**src/rtl/iq_issue_ctl.sv**
```systemverilog
// Issue-queue extraction controller: issues an in-order hazard-free prefix of the head window and owns the register scoreboard.
// Latency: one cycle from window presentation to issue_valid; issue_stall holds the issued group and blocks consumption.
// Optional IQ_ISSUE_WB_BYPASS_EN: same-cycle writebacks release readiness (back-to-back dependent issue).
package iq_issue_ctl_pkg;
    typedef struct packed {
        logic [5:0]  tag;
        logic [25:0] payload;
    } iq_entry_t;
endpackage

module iq_issue_ctl #(
    parameter type T            = iq_issue_ctl_pkg::iq_entry_t,
    parameter int  EXT_COUNT    = 4,
    parameter int  ISSUE_WIDTH  = 2,
    parameter int  NUM_REGS     = 32,
    parameter int  WB_PORTS     = 2,
    parameter int  REGLOG2      = $clog2(NUM_REGS),
    parameter int  EXTCOUNTLOG2 = $clog2(EXT_COUNT)
) (
    input  logic                    clock,
    input  logic                    reset,
    input  logic                    flush,
    input  logic [EXT_COUNT-1:0]    iq_valid,
    input  T                        iq_entry  [EXT_COUNT],
    input  logic [REGLOG2-1:0]      iq_rs     [EXT_COUNT],
    input  logic [REGLOG2-1:0]      iq_rt     [EXT_COUNT],
    input  logic [EXT_COUNT-1:0]    iq_rs_use,
    input  logic [EXT_COUNT-1:0]    iq_rt_use,
    input  logic [REGLOG2-1:0]      iq_rd     [EXT_COUNT],
    input  logic [EXT_COUNT-1:0]    iq_rd_we,
    input  logic [WB_PORTS-1:0]     wb_valid,
    input  logic [REGLOG2-1:0]      wb_reg    [WB_PORTS],
    input  logic                    issue_stall,
    output logic                    ext_enable,
    output logic [EXTCOUNTLOG2-1:0] ext_consumed,
    output logic [ISSUE_WIDTH-1:0]  issue_valid,
    output T                        issue_entry [ISSUE_WIDTH]
);

    logic [NUM_REGS-1:0]    busy;
    logic [NUM_REGS-1:0]    busy_eff;
    logic [NUM_REGS-1:0]    busy_next;
    logic [NUM_REGS-1:0]    wb_clr;
    logic [ISSUE_WIDTH-1:0] ready;
    logic [EXTCOUNTLOG2:0]  n_sel;
    logic                   run;

    always_comb begin
        wb_clr = '0;
        for (int p = 0; p < WB_PORTS; p++)
            if (wb_valid[p]) wb_clr[wb_reg[p]] = 1'b1;
    end

`ifdef IQ_ISSUE_WB_BYPASS_EN
    assign busy_eff = busy & ~wb_clr;
`else
    assign busy_eff = busy;
`endif

    // Only slots that can land inside the issue group need a readiness verdict.
    always_comb begin
        ready = '0;
        for (int i = 0; i < ISSUE_WIDTH; i++) begin
            ready[i] = iq_valid[i];
            if (iq_rs_use[i] && busy_eff[iq_rs[i]]) ready[i] = 1'b0;
            if (iq_rt_use[i] && busy_eff[iq_rt[i]]) ready[i] = 1'b0;
            if (iq_rd_we[i]  && busy_eff[iq_rd[i]]) ready[i] = 1'b0;
            for (int j = 0; j < i; j++) begin
                if (iq_rd_we[j] && iq_rd[j] != '0) begin
                    if ((iq_rs_use[i] && iq_rs[i] == iq_rd[j]) ||
                        (iq_rt_use[i] && iq_rt[i] == iq_rd[j]) ||
                        (iq_rd_we[i]  && iq_rd[i] == iq_rd[j]))
                        ready[i] = 1'b0;
                end
            end
        end
    end

    // First blocked slot ends the group; younger ready slots never bypass it.
    always_comb begin
        n_sel = '0;
        run   = 1'b1;
        for (int i = 0; i < ISSUE_WIDTH; i++) begin
            run = run & ready[i];
            if (run) n_sel = (EXTCOUNTLOG2+1)'(i + 1);
        end
    end

    assign ext_enable   = (n_sel != '0) && !issue_stall && !flush && !reset;
    assign ext_consumed = ext_enable ? EXTCOUNTLOG2'(n_sel - 1'b1) : '0;

    always_comb begin
        busy_next = busy & ~wb_clr;
        if (ext_enable)
            for (int k = 0; k < ISSUE_WIDTH; k++)
                if ((EXTCOUNTLOG2+1)'(k) < n_sel && iq_rd_we[k]) busy_next[iq_rd[k]] = 1'b1;
        busy_next[0] = 1'b0;
    end

    always_ff @(posedge clock) begin
        if (reset) begin
            issue_valid <= '0;
            busy        <= '0;
            for (int k = 0; k < ISSUE_WIDTH; k++) issue_entry[k] <= '0;
        end else if (flush) begin
            issue_valid <= '0;
            busy        <= '0;
        end else begin
            busy <= busy_next;
            if (ext_enable) begin
                for (int k = 0; k < ISSUE_WIDTH; k++) begin
                    issue_valid[k] <= ((EXTCOUNTLOG2+1)'(k) < n_sel);
                    issue_entry[k] <= iq_entry[k];
                end
            end else if (!issue_stall) begin
                issue_valid <= '0;
            end
        end
    end

    // Window slots beyond the issue width are never examined.
    if (EXT_COUNT > ISSUE_WIDTH) begin : g_tail
        logic unused_tail;
        always_comb begin
            unused_tail = 1'b0;
            for (int i = ISSUE_WIDTH; i < EXT_COUNT; i++)
                unused_tail = unused_tail ^ iq_valid[i] ^ (^iq_entry[i]) ^ (^iq_rs[i]) ^ (^iq_rt[i])
                            ^ iq_rs_use[i] ^ iq_rt_use[i] ^ (^iq_rd[i]) ^ iq_rd_we[i];
        end
    end

endmodule
```
**config.mk**
```make
export PLATFORM = asap7
export DESIGN_NAME = iq_issue_ctl
export DESIGN_NICKNAME = d
export VERILOG_FILES = /design/src/rtl/iq_issue_ctl.sv
export SDC_FILE = /design/constraint.sdc
export NUM_CORES = 1
export LEC_CHECK = 0
export BUFFER_PORTS_ARGS = -buffer_cell BUFx4_ASAP7_75t_R
export CAP_MARGIN = 20
export CORE_MARGIN = 3
export CORE_UTILIZATION = 50
export CORNER = WC
export DETAILED_ROUTE_END_ITERATION = 6
export PLACE_DENSITY = 0.86
export SLEW_MARGIN = 20
export SYNTH_ARGS = -nofsm -noshare
export SYNTH_HDL_FRONTEND = slang
export SYNTH_SLANG_ARGS = --single-unit
```
**constraint.sdc**
```tcl
# times in ps, capacitances in fF
create_clock -name clock -period 1240 [get_ports clock]
set_input_delay 372 -clock clock [delete_from_list [all_inputs] [get_ports clock]]
set_output_delay 372 -clock clock [all_outputs]
set_load 5 [all_outputs]
```
---- Yosys cells after proc, flatten, opt, wreduce, memory -nomap -nowiden ----
Cells that the tools add are included.
cells by class
  order comparisons ....................... 14
  bitwise operators ....................... 7
  reductions and logical operators ........ 28
  $add $sub $neg .......................... 1
  equal/unequal tests ..................... 4
  muxes and demuxes ....................... 39
operators with widths
  kind                                                        count
  2-to-1 mux 32 bit                                           6
  OR 32 bit                                                   3
  less-than comparator 5 x 6 -> 1 bit, second input constant  8
  bitwise AND 32 bit                                          1
  inverter 32 bit                                             1
  binary-select mux 1 bit (select 5 bit)                      6
  demux 1 bit (select 5 bit)                                  4
  >= comparator 5 x 1 -> 1 bit, second input constant         4
  logical AND 1 bit                                           19
  2-to-1 mux 1 bit                                            19
  == test 5 bit                                               3
  2-to-1 mux 2 bit                                            4
  less-than comparator 1 x 3 -> 1 bit, first input constant   2
  nonzero test 5 bit                                          1
  logical NOT 1 bit                                           3
  nonzero test 3 bit                                          1
  logical OR 1 bit                                            2
  != test 2 x 1 -> 1 bit, second input constant               1
  AND reduction 2 bit                                         1
  OR reduction 2 bit                                          1
  subtractor 2 x 1 -> 2 bit, second input constant            1
  bitwise AND 1 bit                                           1
  inverter 1 bit                                              1
word-level totals
  output and inout bits ................... 69
  input port bits ......................... 220
  logic and storage cells ................. 100
  register bits after elaboration ......... 98

---- Logic depth before layout (Yosys ltp) ----
Gate-level depths: netlist (run 1).
  depth after elaboration ................. 18
  gate-level depth with buffers ........... 15
  gate-level depth less buffers ........... 10

---- Worst setup path after synthesis (run 1) ----
Ideal clock, no wire load.
  path kind ............................... in2out
  start ................................... input port iq_rt[16] (netlist name)
  end ..................................... output port ext_consumed[0]
  buffers on the path ..................... 4
  cell stages on the path ................. 13
  path slack .............................. 4.0 ps
  arrival time ............................ 864.0 ps
  required time ........................... 868.0 ps
  cell sequence ........................... BUFx3 -> INVx2 -> OA211x2 -> OR3x1 -> NAND2x1 -> AO221x1 -> BUFx6f -> AND4x1 -> BUFx6f -> NAND3x2 -> INVx2 -> BUFx2 -> AND2x2
on the way
  longest elaborated chain between the ends .. 12
  elaborated cells on any way between the ends .. 14
  classes of those cells .................. add/sub (1); mux (7); bitwise (1); reduce/logical (5)
RTL lines
  item                                                   line    text
  start, declared                                        26      input logic [REGLOG2-1:0] iq_rt [EXT_COUNT],
  binary-select mux 1 bit (select 5 bit) (*)             66      if (iq_rt_use[i] && busy_eff[iq_rt[i]]) ready[i] = 1'b0;
  2-to-1 mux 1 bit (not written as such) (*)             66
  logical AND 1 bit (*)                                  66
  2-to-1 mux 1 bit (*)                                   66
  2-to-1 mux 1 bit (*)                                   67      if (iq_rd_we[i] && busy_eff[iq_rd[i]]) ready[i] = 1'b0;
  2-to-1 mux 1 bit or bitwise AND 1 bit (tied branches)  85, 84
  2-to-1 mux 2 bit (*)                                   85      if (run) n_sel = (EXTCOUNTLOG2+1)'(i + 1);
  nonzero test 3 bit (*)                                 89      assign ext_enable = (n_sel != '0) && !issue_stall && !flush && !reset;
  logical AND 1 bit (*) (3 in series)                    89
  net ext_enable                                         34      output logic ext_enable,
  2-to-1 mux 2 bit (*)                                   90      assign ext_consumed = ext_enable ? EXTCOUNTLOG2'(n_sel - 1'b1) : '0;
  end, declared                                          35      output logic [EXTCOUNTLOG2-1:0] ext_consumed,
Mark *: on every way through the listed nets, which the timed path passes. The rest lies on a longest branch. The select of a mux whose other input is x is not followed.

---- Final worst setup path (run 1) ----
  start ................................... input port iq_rs[15] (netlist name)
  end ..................................... output port ext_consumed[0]
on the way
  longest elaborated chain between the ends .. 13
  elaborated cells on any way between the ends .. 15
  classes of those cells .................. add/sub (1); mux (8); bitwise (1); reduce/logical (5)
RTL lines
  item                                                   line    text
  start, declared                                        25      input logic [REGLOG2-1:0] iq_rs [EXT_COUNT],
  binary-select mux 1 bit (select 5 bit) (*)             65      if (iq_rs_use[i] && busy_eff[iq_rs[i]]) ready[i] = 1'b0;
  2-to-1 mux 1 bit (not written as such) (*)             65
  logical AND 1 bit (*)                                  65
  2-to-1 mux 1 bit (*)                                   65
  2-to-1 mux 1 bit (*)                                   66
  2-to-1 mux 1 bit (*)                                   67
  2-to-1 mux 1 bit or bitwise AND 1 bit (tied branches)  85, 84
  2-to-1 mux 2 bit (*)                                   85
  nonzero test 3 bit                                     89
  logical AND 1 bit (3 in series)                        89
  2-to-1 mux 2 bit (*)                                   90
Mark *: on every way between the ends. The rest lies on a longest branch, timed or not. The select of a mux whose other input is x is not followed.

==> results of run 1 <==
==> per-layer routing <==
| layer | global-route usage [%] | vias to the layer above | part of all wire [%] |
|---|---|---|---|
| M7 | 0 | - | 0 |
| M4 | 3.94 | 233 | 14 |
| M5 | 5.68 | 8 | 11 |
| M2 | 16.7 | 5136 | 29 |
| M1 | - | 3878 | - |
| M3 | 17.1 | 935 | 46 |
| M6 | 0 | 0 | 0.029 |
==> worst paths after layout <==
check,endpoint,depth (start not counted),slack [ps]
worst max-delay path,ext_consumed[0],12,13
worst min-delay path,issue_entry[63],2,99
worst max register to register,issue_entry[26],13,402
worst min register to register,issue_entry[63],2,99
==> through the flow <==
stage               setup slack (ps)  total power, mW  hold slack, ps
floorplan                       3.97            0.117            97.6
global placement                2.07            0.132            99.2
detailed placement              1.71            0.133            99.6
CTS                            0.826            0.178            99.3
global route                   0.341            0.183             102
finish                          12.9            0.178            98.7
==> power groups by stage <==
stage	logic [mW]	registers (mW)	clock network [mW]
global route	0.0537	0.0783	0.0510
floorplan	0.0361	0.0811	0
global placement	0.0510	0.0812	0
detailed placement	0.0514	0.0813	0
CTS	0.0515	0.0781	0.0487
finish	0.0519	0.0781	0.0480
==> cells in the final DEF, fill, tap and decap left out, types with 22 or more instances in the layout <==
master | Yosys | final
NOR2x1 | 27 | 27
OR4x1 | 28 | 28
NAND2x1 | 68 | 68
AND2x2 | 40 | 40
AO21x1 | 72 | 72
BUFx4 | 0 | 194
DFFHQNx1 | 97 | 97
AND3x1 | 77 | 77
INVx1 | 159 | 157
AND4x1 | 23 | 22
OA211x2 | 70 | 70
OAI21x1 | 71 | 71
OA21x2 | 97 | 97
==> worst min-delay path: cells and delay by family (launching register included) <==
family          cells  cell delay, ps
compound gates      2              39
flops               1              89
==> logic make-up after synthesis <==
family | Yosys count | synth area share, %
compound gates | 373 | 37.1
xor+xnor | 12 | 1.67
buf+inv | 249 | 12.7
flops | 97 | 24.5
other cells | 1 | 0.0379
simple gates | 298 | 24.0
==> state kept, by name, indices dropped and copies added, names as in the netlist <==
name	count
issue_valid	2
busy	31
issue_entry	64
==> final cells by class <==
cell class | count | area (um2)
Clock inverter | 5 | 1.17
Fill cell | 1193 | 89.7
Clock buffer | 11 | 1.43
Sequential cell | 97 | 28.3
Inverter | 161 | 7.10
Timing Repair Buffer | 210 | 21.2
Multi-Input combinational cell | 683 | 72.4
Tap cell | 110 | 3.21
Tie cell | 1 | 0.0437
==> timing repair <==
| item | 4_1_cts | 5_1_grt |
|---|---|---|
| gates resized for setup | 0 | 3 |
| setup endpoints to repair | 0 | 1 |
| setup buffers | 0 | 0 |
==> out/metrics.csv, run 1 <==
stage,metric,value,unit
run_status,status,"finished, final reports clean",
critical_path,worstPathRequired,868,ps
global_route,grt_first_pass_wirelength,5030,um
finish,fin_util,60.1,%
critical_path,max_stage_delay,69,ps
critical_path,end_kind,output port,
clock_tree,clk_latency,100,ps
critical_path,crit_slowest_cell,AND4x2,
critical_path,crit_buf_inv,4,
clock_tree,cts_tree,built,
synth,synthTopCellsByArea,"DFFHQNx1 (24%), OA21x2 (8.6%), OAI21x1 (7.2%), OA211x2 (7.1%), INVx1 (6.0%)",
routing,drt-m2-wl,1000,um
sta,tightest_slew,244,ps
sta,final_hold_viol_count,0,
die,die_h,21.2,um
die,initial_core_util,51.4,%
min_path,min_from,issue_entry[63],
placement,dp_hpwl,2790,um
routing,m3WireLength,1610,um
routing,drtPass1Iterations,6,
die,rows,55,
synth,synthesis.nets,1250,
sta,clock.fmax,815,MHz
power_and_ir_drop,switching_share,31.6,%
routing,routedWlPerCell,2.73,um
power_and_ir_drop,p_per_area,1320,nW/um2
power_and_ir_drop,power_frac_clock,27.0,%
die,ioPinCount,289,
finish,area_growth,16.8,%
global_route,grt_pass1_vias,8736,
clock_tree,clkTransAtPathRegs,52,ps
routing,wl,3490,um
critical_path,cp-start-kind,input port,
min_path,hp-class,reg2reg,
critical_path,r2r_start,busy[4],
clock_tree,clockBufferDepth,2,
critical_path,cpLargestDelayFamily,compound AO/OA/AOI/OAI gates,
synth,syn_inst,1030,
finish,antenna_cells,0,
clock_tree,root_buffer,BUFx4,
critical_path,setup.worst_path.class,in2out,
clock_tree,cts_buffers,9,
routing,first_iter_violations,372,
critical_path,crit_chain,BUFx4 > BUFx2 > NAND2x1 > OA211x2 > OA21x2 > OAI21x1 > AO221x1 > AND4x2 > NAND3x2 > INVx2 > AND2x2 > BUFx4,
sta,fin_crit,1227,ps
placement,place_area,132,um2
placement,numPortBuffers,185,
synth,synth_most_common_cell,INVx1,
synth,postSynthAreaPerCell,0.112,um2
sta,clock-skew-final,8.50,ps
synth,synth_cell_types,37,
finish,postLayoutCellArea,135,um2
synth,synthArstFlopShare,0,%
power_and_ir_drop,power_frac_comb,29.2,%
sta,setup_viol,0,
synth,syn-cell-area,115,um2
synth,synth_top_area_share,24.5,%
clock_tree,ctsHoldBuffers,0,
sta,slew_viol_final,0,
critical_path,cp.arrival,855,ps
sta,setup_tns,0,ps
power_and_ir_drop,leakagePower,1980,nW
critical_path,crit_fanout,13,
critical_path,startpoint,iq_rs[15],
placement,placed_cells,1262,
sta,period_share,99.0,%
sta,relSlewSlack,23.7,%
power_and_ir_drop,intPower,120,uW
clock_tree,htree_num_levels,3,
synth,yosys_warnings,1,
finish,nets,1383,
placement,place_congestion,0.619,
synth,yosysTopAreaCell,DFFHQNx1,
power_and_ir_drop,power_frac_seq,43.9,%
routing,wl_m4,498,um
power_and_ir_drop,p_sw,56.2,uW
routing,postRouteAntennaNets,0,
routing,drt-vias-per-instance,7.97,
die,dieArea,449,um2
global_route,globalRouteOverflowTotal,0,
routing,vias,10200,
finish,drive_gt1_share,40.3,%
global_route,grt_usage,8.84,%
sta,rsz0062_at_grt,no,
synth,synthTopCellsByCount,"INVx1 (159), DFFHQNx1 (97), OA21x2 (97)",
synth,ys_ff_latch,97,
routing,drc,0,
critical_path,cpMostUsedCell,BUFx4,
power_and_ir_drop,vdd_drop_max,663,uV
synth,ys.flop_type,DFFHQNx1,
global_route,grt_max_degree,76,
run,cap_violations,0,
clock_tree,clock_sinks,97,
die,core,225,um2
die,die_w,21.2,um
synth,seq_area_frac_synth,24.5,%
finish,fin_cells,1278,
Note: power is estimated with default switching activity, not from simulation.
==> run 2: changes to the inputs <==
--- a/config.mk
+++ b/config.mk
@@ -5,6 +5,7 @@
 export SDC_FILE = /design/constraint.sdc
 export NUM_CORES = 1
 export LEC_CHECK = 0
+export ABC_AREA = 1
 export BUFFER_PORTS_ARGS = -buffer_cell BUFx4_ASAP7_75t_R
 export CAP_MARGIN = 20
 export CORE_MARGIN = 3
==> run 2 against run 1 <==
Against the previous run: flip-flop and latch count stayed put; largest power group unchanged; worst hold slack worse by 0.79 ps; critical path type unchanged; worst setup slack better by 12 ps; synthesized cell count fell by 3.3%; critical endpoint unchanged; wire length about the same; power down 2.4%; global-route usage barely moved; synthesized area is 0.50% higher; combinational power is 9.6% lower; sequential power down 3.2%; register-to-register slack better by 130 ps.
==> out/metrics.csv, run 2 <==
stage,metric,value,unit,change
routing,wl_m4,486,um,-2.4%
global_route,grt_pass1_vias,8751,,+0.17%
routing,drtPass1Iterations,4,,-2
critical_path,r2r_end,issue_entry[11],,
routing,postRouteAntennaNets,0,,unchanged
min_path,min_path_cells,2,,unchanged
critical_path,r2r_start,busy[10],,
sta,clock.fmax,823,MHz,+0.99%
placement,placed_cells,1243,,-1.5%
synth,seq_area_frac_synth,24.4,%,-0.12 points
sta,rsz0062_at_grt,no,,
synth,synth_adder_area_share,0,%,unchanged
routing,first_iter_violations,294,,-21%
clock_tree,postCtsSetupBuffers,0,,unchanged
finish,area_growth,17.6,%,
sta,setup_viol,0,,unchanged
finish,antenna_cells,0,,unchanged
routing,drc,0,,unchanged
placement,dp_hpwl,2710,um,-2.9%
clock_tree,clock_sinks,97,,unchanged
routing,drt-vias-per-instance,7.75,,-2.7%
placement,numPortBuffers,185,,unchanged
synth,synth_comb_area_leader,compound AO/OA/AOI/OAI gates,,
power_and_ir_drop,vdd_drop_max,684,uV,+3.2%
synth,synthesis.nets,1216,,-2.7%
die,die_w,21.2,um,+0.18%
synth,yosysTopAreaCell,DFFHQNx1,,
finish,layout_commonest_cell,BUFx4,,
min_path,hp-class,reg2reg,,
synth,yosys.area_share.simple,26.4,%,+2.4 points
min_path,hold_end,issue_valid[0],,
sta,tightest_slew,239,ps,-5.16 ps
synth,postSynthAreaPerCell,0.117,um2,+3.9%
synth,ys_ff_latch,97,,unchanged
sta,setup_tns,0,ps,unchanged
critical_path,max_stage_delay,58,ps,-11 ps
routing,drt-m2-wl,1040,um,+3.3%
synth,syn_inst,996,,-3.3%
sta,slew_viol_final,0,,unchanged
synth,synthTopCellsByCount,"INVx1 (135), OAI21x1 (104), AND3x1 (101)",,
clock_tree,clkTransAtPathRegs,51,ps,about the same
finish,nFillCells,1135,,-4.9%
placement,place_congestion,0.594,,-4.1%
routing,routedWlPerCell,2.76,um,+1.2%
synth,synth_cell_types,32,,-14%
synth,syn-cell-area,116,um2,+0.50%
clock_tree,clk_latency,101,ps,+2 ps
global_route,grt_max_degree,85,,+12%
clock_tree,cts_buffers,9,,unchanged
critical_path,crit_chain,BUFx4 > INVx4 > NOR2x1 > OAI21x1 > AOI21x1 > NOR2x1 > NAND2x1 > NOR2x1 > OAI21x1 > NOR2x2 > NAND2x2 > NOR2x2 > INVx4 > NOR2x2 > BUFx4,,
power_and_ir_drop,p_per_area,1270,nW/um2,-3.6%
power_and_ir_drop,power,174,uW,-2.4%
sta,period_share,98.0,%,-0.97 points
routing,wl,3490,um,about the same
synth,synth_most_common_cell,INVx1,,
finish,largest-register,issue_entry,,
finish,fin_cells,1263,,-1.2%
clock_tree,clockBufferDepth,2,,unchanged
critical_path,end_kind,output port,,
critical_path,worstPathRequired,868,ps,about the same
critical_path,cp.arrival,843,ps,-12 ps
finish,fin_util,60.6,%,+0.51 points
critical_path,setup.worst_path.class,in2out,,
sta,clock-skew-final,9.96,ps,+1.45 ps
finish,drive_gt1_share,30.8,%,-9.5 points
synth,synth_top_area_share,24.4,%,-0.12 points
power_and_ir_drop,leakagePower,1780,nW,-9.7%
clock_tree,htree_num_levels,3,,unchanged
run_status,status,"finished, final reports clean",,
synth,synthArstFlopShare,0,%,unchanged
die,die_h,21.2,um,+0.18%
die,ioPinCount,289,,unchanged
synth,synthTopCellsByArea,"DFFHQNx1 (24%), OAI21x1 (10%), AND3x1 (7.6%), NOR2x1 (5.6%), INVx1 (5.1%)",,
global_route,globalRouteOverflowTotal,0,,unchanged
die,rows,55,,unchanged
critical_path,crit_slowest_cell,BUFx4,,
synth,synth-compound-area-share,35.7,%,-1.4 points
critical_path,r2r_slack,530,ps,+128 ps
sta,final_hold_viol_count,0,,unchanged
critical_path,cp-start-kind,input port,,
sta,relSlewSlack,25.3,%,+1.6 points
critical_path,reg2regPathDepth,14,,+1
synth,ys.flop_type,DFFHQNx1,,
clock_tree,ctsHoldBuffers,0,,unchanged
die,core,225,um2,+0.36%
finish,largest_register_ffs,64,,unchanged
clock_tree,cts_resized,0,,unchanged
clock_tree,cts_tree,built,,
synth,yosys_warnings,1,,unchanged
run,cap_violations,0,,unchanged
critical_path,crit_fanout,17,,+4
die,dieArea,451,um2,+0.37%
global_route,grt_first_pass_wirelength,5050,um,+0.48%
clock_tree,root_buffer,BUFx4,,
finish,most-common-layout-cells,"BUFx4 (194), INVx1 (134), OAI21x1 (104)",,
routing,vias,9794,,-3.9%
die,initial_core_util,51.5,%,+0.076 points
finish,reg_top3,"issue_entry x64, busy x31, issue_valid x2",,
routing,top_layer,M5,,
min_path,min_from,issue_valid[0],,
global_route,grt_usage,8.89,%,+0.048 points
synth,synth_xor_area_share,2.07,%,+0.41 points
sta,fin_crit,1215,ps,-12.0 ps
finish,nets,1368,,-1.1%
routing,m3WireLength,1600,um,-0.37%
run 2: cell count changes after synthesis, moves of 24 or more:
cell     delta
NOR2x1     +47
OR4x1      -28
OA211x2    -70
BUFx2      -31
AOI21x1    +47
OA21x2     -77
INVx1      -24
OAI21x1    +33
AND3x1     +24
AO21x2     +28
run 2: how the worst max path moves through the flow:
stage	from	to	slack, ps
2_1_floorplan	iq_rs[15]	ext_enable	105
3_3_place_gp	iq_rd[15]	ext_consumed[0]	35
3_5_place_dp	iq_rd[15]	ext_consumed[0]	30
4_1_cts	iq_rd[15]	ext_consumed[0]	28
5_1_grt	iq_rd[15]	ext_consumed[0]	6
6_report	iq_rd[15]	ext_consumed[0]	25
run 2: metal layers:
metal  vias up  track usage [%]
M1        3690                -
M2        5073             16.6
M3         796             17.1
M4         235             4.31
M5           0             5.67
M6           0                0
M7           -                0
run 2: critical path, delay by kind of cell:
family	cells	cell delay, ps
and+or+nand+nor	8	202
buffers and inverters	4	182
AOI/OAI and AO/OA	3	72
run 2: kinds of logic (layout without fill, tap and decap cells):
| logic type | count (synthesis) | count (layout) |
|---|---|---|
| buf+inv | 211 | 368 |
| other cells | 1 | 1 |
| flops | 97 | 97 |
| compound gates | 348 | 348 |
| simple gates | 324 | 324 |
| xor+xnor | 15 | 15 |
run 2: layout make-up:
type	instances	area, um2	share of cell area, %
Clock buffer	10	1.36	0.993
Inverter	146	6.63	4.86
Tap cell	110	3.21	2.35
Tie cell	1	0.0437	0.0320
Sequential cell	97	28.3	20.7
Clock inverter	6	1.60	1.17
Timing Repair Buffer	206	21.0	15.4
Multi-Input combinational cell	687	74.4	54.5
run 2: report_power, final:
part	total (mW)	switching [mW]	internal [mW]
registers	0.0756	0.000466	0.0749
clock network	0.0511	0.0304	0.0206
logic	0.0469	0.0258	0.0196
total	0.174	0.0567	0.115
run 2: per-stage QoR:
step,hold slack (ps),cell area (um2),setup WS (ps)
4_1_cts,98.1,136,28.5
3_5_place_dp,97.7,133,30.4
6_report,97.9,137,24.9
5_1_grt,101,137,6.20
2_1_floorplan,110,116,105
3_3_place_gp,97.3,133,35.2
==> run 3: changes to the inputs <==
==> constraint.sdc (replaced) <==
# times in ps, capacitances in fF
create_clock -name clock -period 1150 [get_ports clock]
set_input_delay 345 -clock clock [delete_from_list [all_inputs] [get_ports clock]]
set_output_delay 345 -clock clock [all_outputs]
set_load 5 [all_outputs]
==> run 3 against run 2 <==
Against the previous run: register-to-register slack got worse by 87 ps; highest routed layer unchanged; core utilization grew 0.091 points; power increased by 4.9%; design area up 0.15%; count of clock-buffer cells in the layout decreased by 1; critical path type unchanged; largest cell class unchanged; wire length rose by 0.97%.
==> out/metrics.csv, run 3 (synthesis gave the netlist of run 2 again) <==
stage,metric,value,unit,change
sta,setup_tns,0,ps,unchanged
finish,most-common-layout-cells,"BUFx4 (194), INVx1 (134), OAI21x1 (104)",,
clock_tree,cts_resized,0,,unchanged
die,rows,55,,unchanged
finish,drive_gt1_share,31.1,%,+0.30 points
die,initial_core_util,51.5,%,unchanged
sta,final_hold_viol_count,0,,unchanged
sta,clock-skew-final,8.78,ps,-1.17 ps
min_path,hp-class,reg2reg,,
clock_tree,ctsHoldBuffers,0,,unchanged
finish,area_growth,17.8,%,
die,die_w,21.2,um,unchanged
clock_tree,root_buffer,BUFx4,,
run,cap_violations,0,,unchanged
die,ioPinCount,289,,unchanged
critical_path,max_stage_delay,66,ps,+9 ps
sta,worst_slack,22.5,ps,-2.36 ps
routing,routedWlPerCell,2.78,um,+0.58%
clock_tree,clkTransAtPathRegs,51,ps,about the same
critical_path,cpLargestDelayFamily,simple AND/OR/NAND/NOR gates,,
placement,place_congestion,0.610,,+2.7%
critical_path,crit_buf_inv,4,,unchanged
critical_path,cpMostUsedCell,NOR2x2,,
power_and_ir_drop,p_per_area,1330,nW/um2,+4.7%
sta,relSlewSlack,25.8,%,+0.42 points
routing,drtPass1Iterations,4,,unchanged
critical_path,crit_fanout,9,,-8
clock_tree,htree_num_levels,3,,unchanged
finish,reg_top3,"issue_entry x64, busy x31, issue_valid x2",,
placement,place_ws,25.1,ps,-5.27 ps
run_status,status,"finished, final reports clean",,
power_and_ir_drop,leakagePower,1770,nW,-0.77%
critical_path,setup.worst_path.class,in2out,,
sta,holdWs,97.6,ps,-0.245 ps
power_and_ir_drop,power,182,uW,+4.9%
critical_path,cp.arrival,782,ps,-61 ps
sta,slew_viol_final,0,,unchanged
clock_tree,clockBufferDepth,2,,unchanged
placement,placed_cells,1250,,+0.56%
global_route,grt_pass1_vias,8970,,+2.5%
finish,nets,1373,,+0.37%
critical_path,end_kind,output port,,
die,core,225,um2,unchanged
routing,vias,9753,,-0.42%
placement,numPortBuffers,185,,unchanged
finish,nFillCells,1243,,+9.5%
global_route,grt_usage,8.99,%,+0.10 points
sta,period_share,98.0,%,
critical_path,crit_slowest_cell,OR3x1,,
critical_path,crit_chain,BUFx4 > INVx2 > OR3x1 > AOI21x1 > NOR2x1 > NAND2x1 > NOR2x1 > OAI21x1 > NOR2x2 > NAND2x2 > NOR2x2 > INVx4 > NOR2x2 > BUFx4,,
placement,dp_hpwl,2730,um,+0.98%
finish,largest-register,issue_entry,,
sta,tightest_slew,238,ps,-1.36 ps
routing,wl,3520,um,+0.97%
sta,clock.fmax,887,MHz,
critical_path,worstPathRequired,805,ps,-63 ps
clock_tree,cts_buffers,9,,unchanged
routing,first_iter_violations,312,,+6.1%
clock_tree,clk_latency,103,ps,+2 ps
critical_path,cp-start-kind,input port,,
routing,drc,0,,unchanged
routing,drt-vias-per-instance,7.69,,-0.81%
routing,postRouteAntennaNets,0,,unchanged
clock_tree,postCtsSetupBuffers,0,,unchanged
finish,layout_commonest_cell,BUFx4,,
die,dieArea,451,um2,unchanged
die,die_h,21.2,um,unchanged
finish,fin_cells,1268,,+0.40%
finish,antenna_cells,0,,unchanged
global_route,grt_max_degree,85,,unchanged
sta,fin_crit,1127,ps,
sta,rsz0062_at_grt,no,,
sta,setup_viol,0,,unchanged
global_route,globalRouteOverflowTotal,0,,unchanged
global_route,grt_first_pass_wirelength,5120,um,+1.2%
clock_tree,cts_tree,built,,
power_and_ir_drop,vdd_drop_max,699,uV,+2.2%
finish,largest_register_ffs,64,,unchanged
clock_tree,clock_sinks,97,,unchanged
==> run 3: area by class of cell <==
type                            count  area, um2  share of cell area (%)
Clock buffer                        9      0.919                   0.672
Sequential cell                    97       28.3                    20.7
Clock inverter                      7       1.88                    1.38
Inverter                          146       6.63                    4.85
Tap cell                          110       3.21                    2.35
Tie cell                            1     0.0437                  0.0320
Timing Repair Buffer              211       21.4                    15.6
Multi-Input combinational cell    687       74.4                    54.4
==> run 3: path summary, 6_finish.rpt <==
kind / start / to / slack (ps) / depth (start not counted)
setup / recovery: iq_rd[17] / ext_consumed[0] / 23 / 14
hold reg to reg: issue_valid[0] / issue_valid[0] / 98 / 2
setup reg to reg: busy[2] / issue_entry[54] / 442 / 13
hold / removal: issue_valid[0] / issue_valid[0] / 98 / 2
==> run 3: metal layers <==
metal	part of all wire [%]	track usage, %	vias up	wire length, um
M7	0	0	-	0
M5	10	5.46	0	367
M1	-	-	3700	-
M6	0	0	0	0
M2	30	17.0	5007	1040
M4	14	4.41	231	510
M3	46	17.3	815	1600
==> run 3: through the flow <==
| stage | utilization (%) | instance area [um2] |
|---|---|---|
| 3_5_place_dp | 59.3 | 134 |
| 6_report | 60.7 | 137 |
| 3_3_place_gp | 59.3 | 134 |
| 2_1_floorplan | - | 116 |
| 4_1_cts | 60.5 | 136 |
| 5_1_grt | 60.7 | 137 |
==> run 3: power breakdown <==
part	switching [mW]	leakage (nW)	internal, mW	total [mW]
clock network	0.0337	32.2	0.0159	0.0496
registers	0.000495	247	0.0807	0.0815
logic	0.0280	1490	0.0215	0.0510
==> run 3: worst register-to-register path, stage by stage, from the launching register on <==
cell and delay (ps):
DFFHQNx1 152, NAND2x1 46, AND3x1 46, OAI21x1 18, OAI21x1 22, OAI21x1 19, NOR2x1 33, NOR2x2 42
NAND2x2 28, NOR2x2 27, INVx4 17, BUFx5 112, AND3x1 98, AO21x2 27
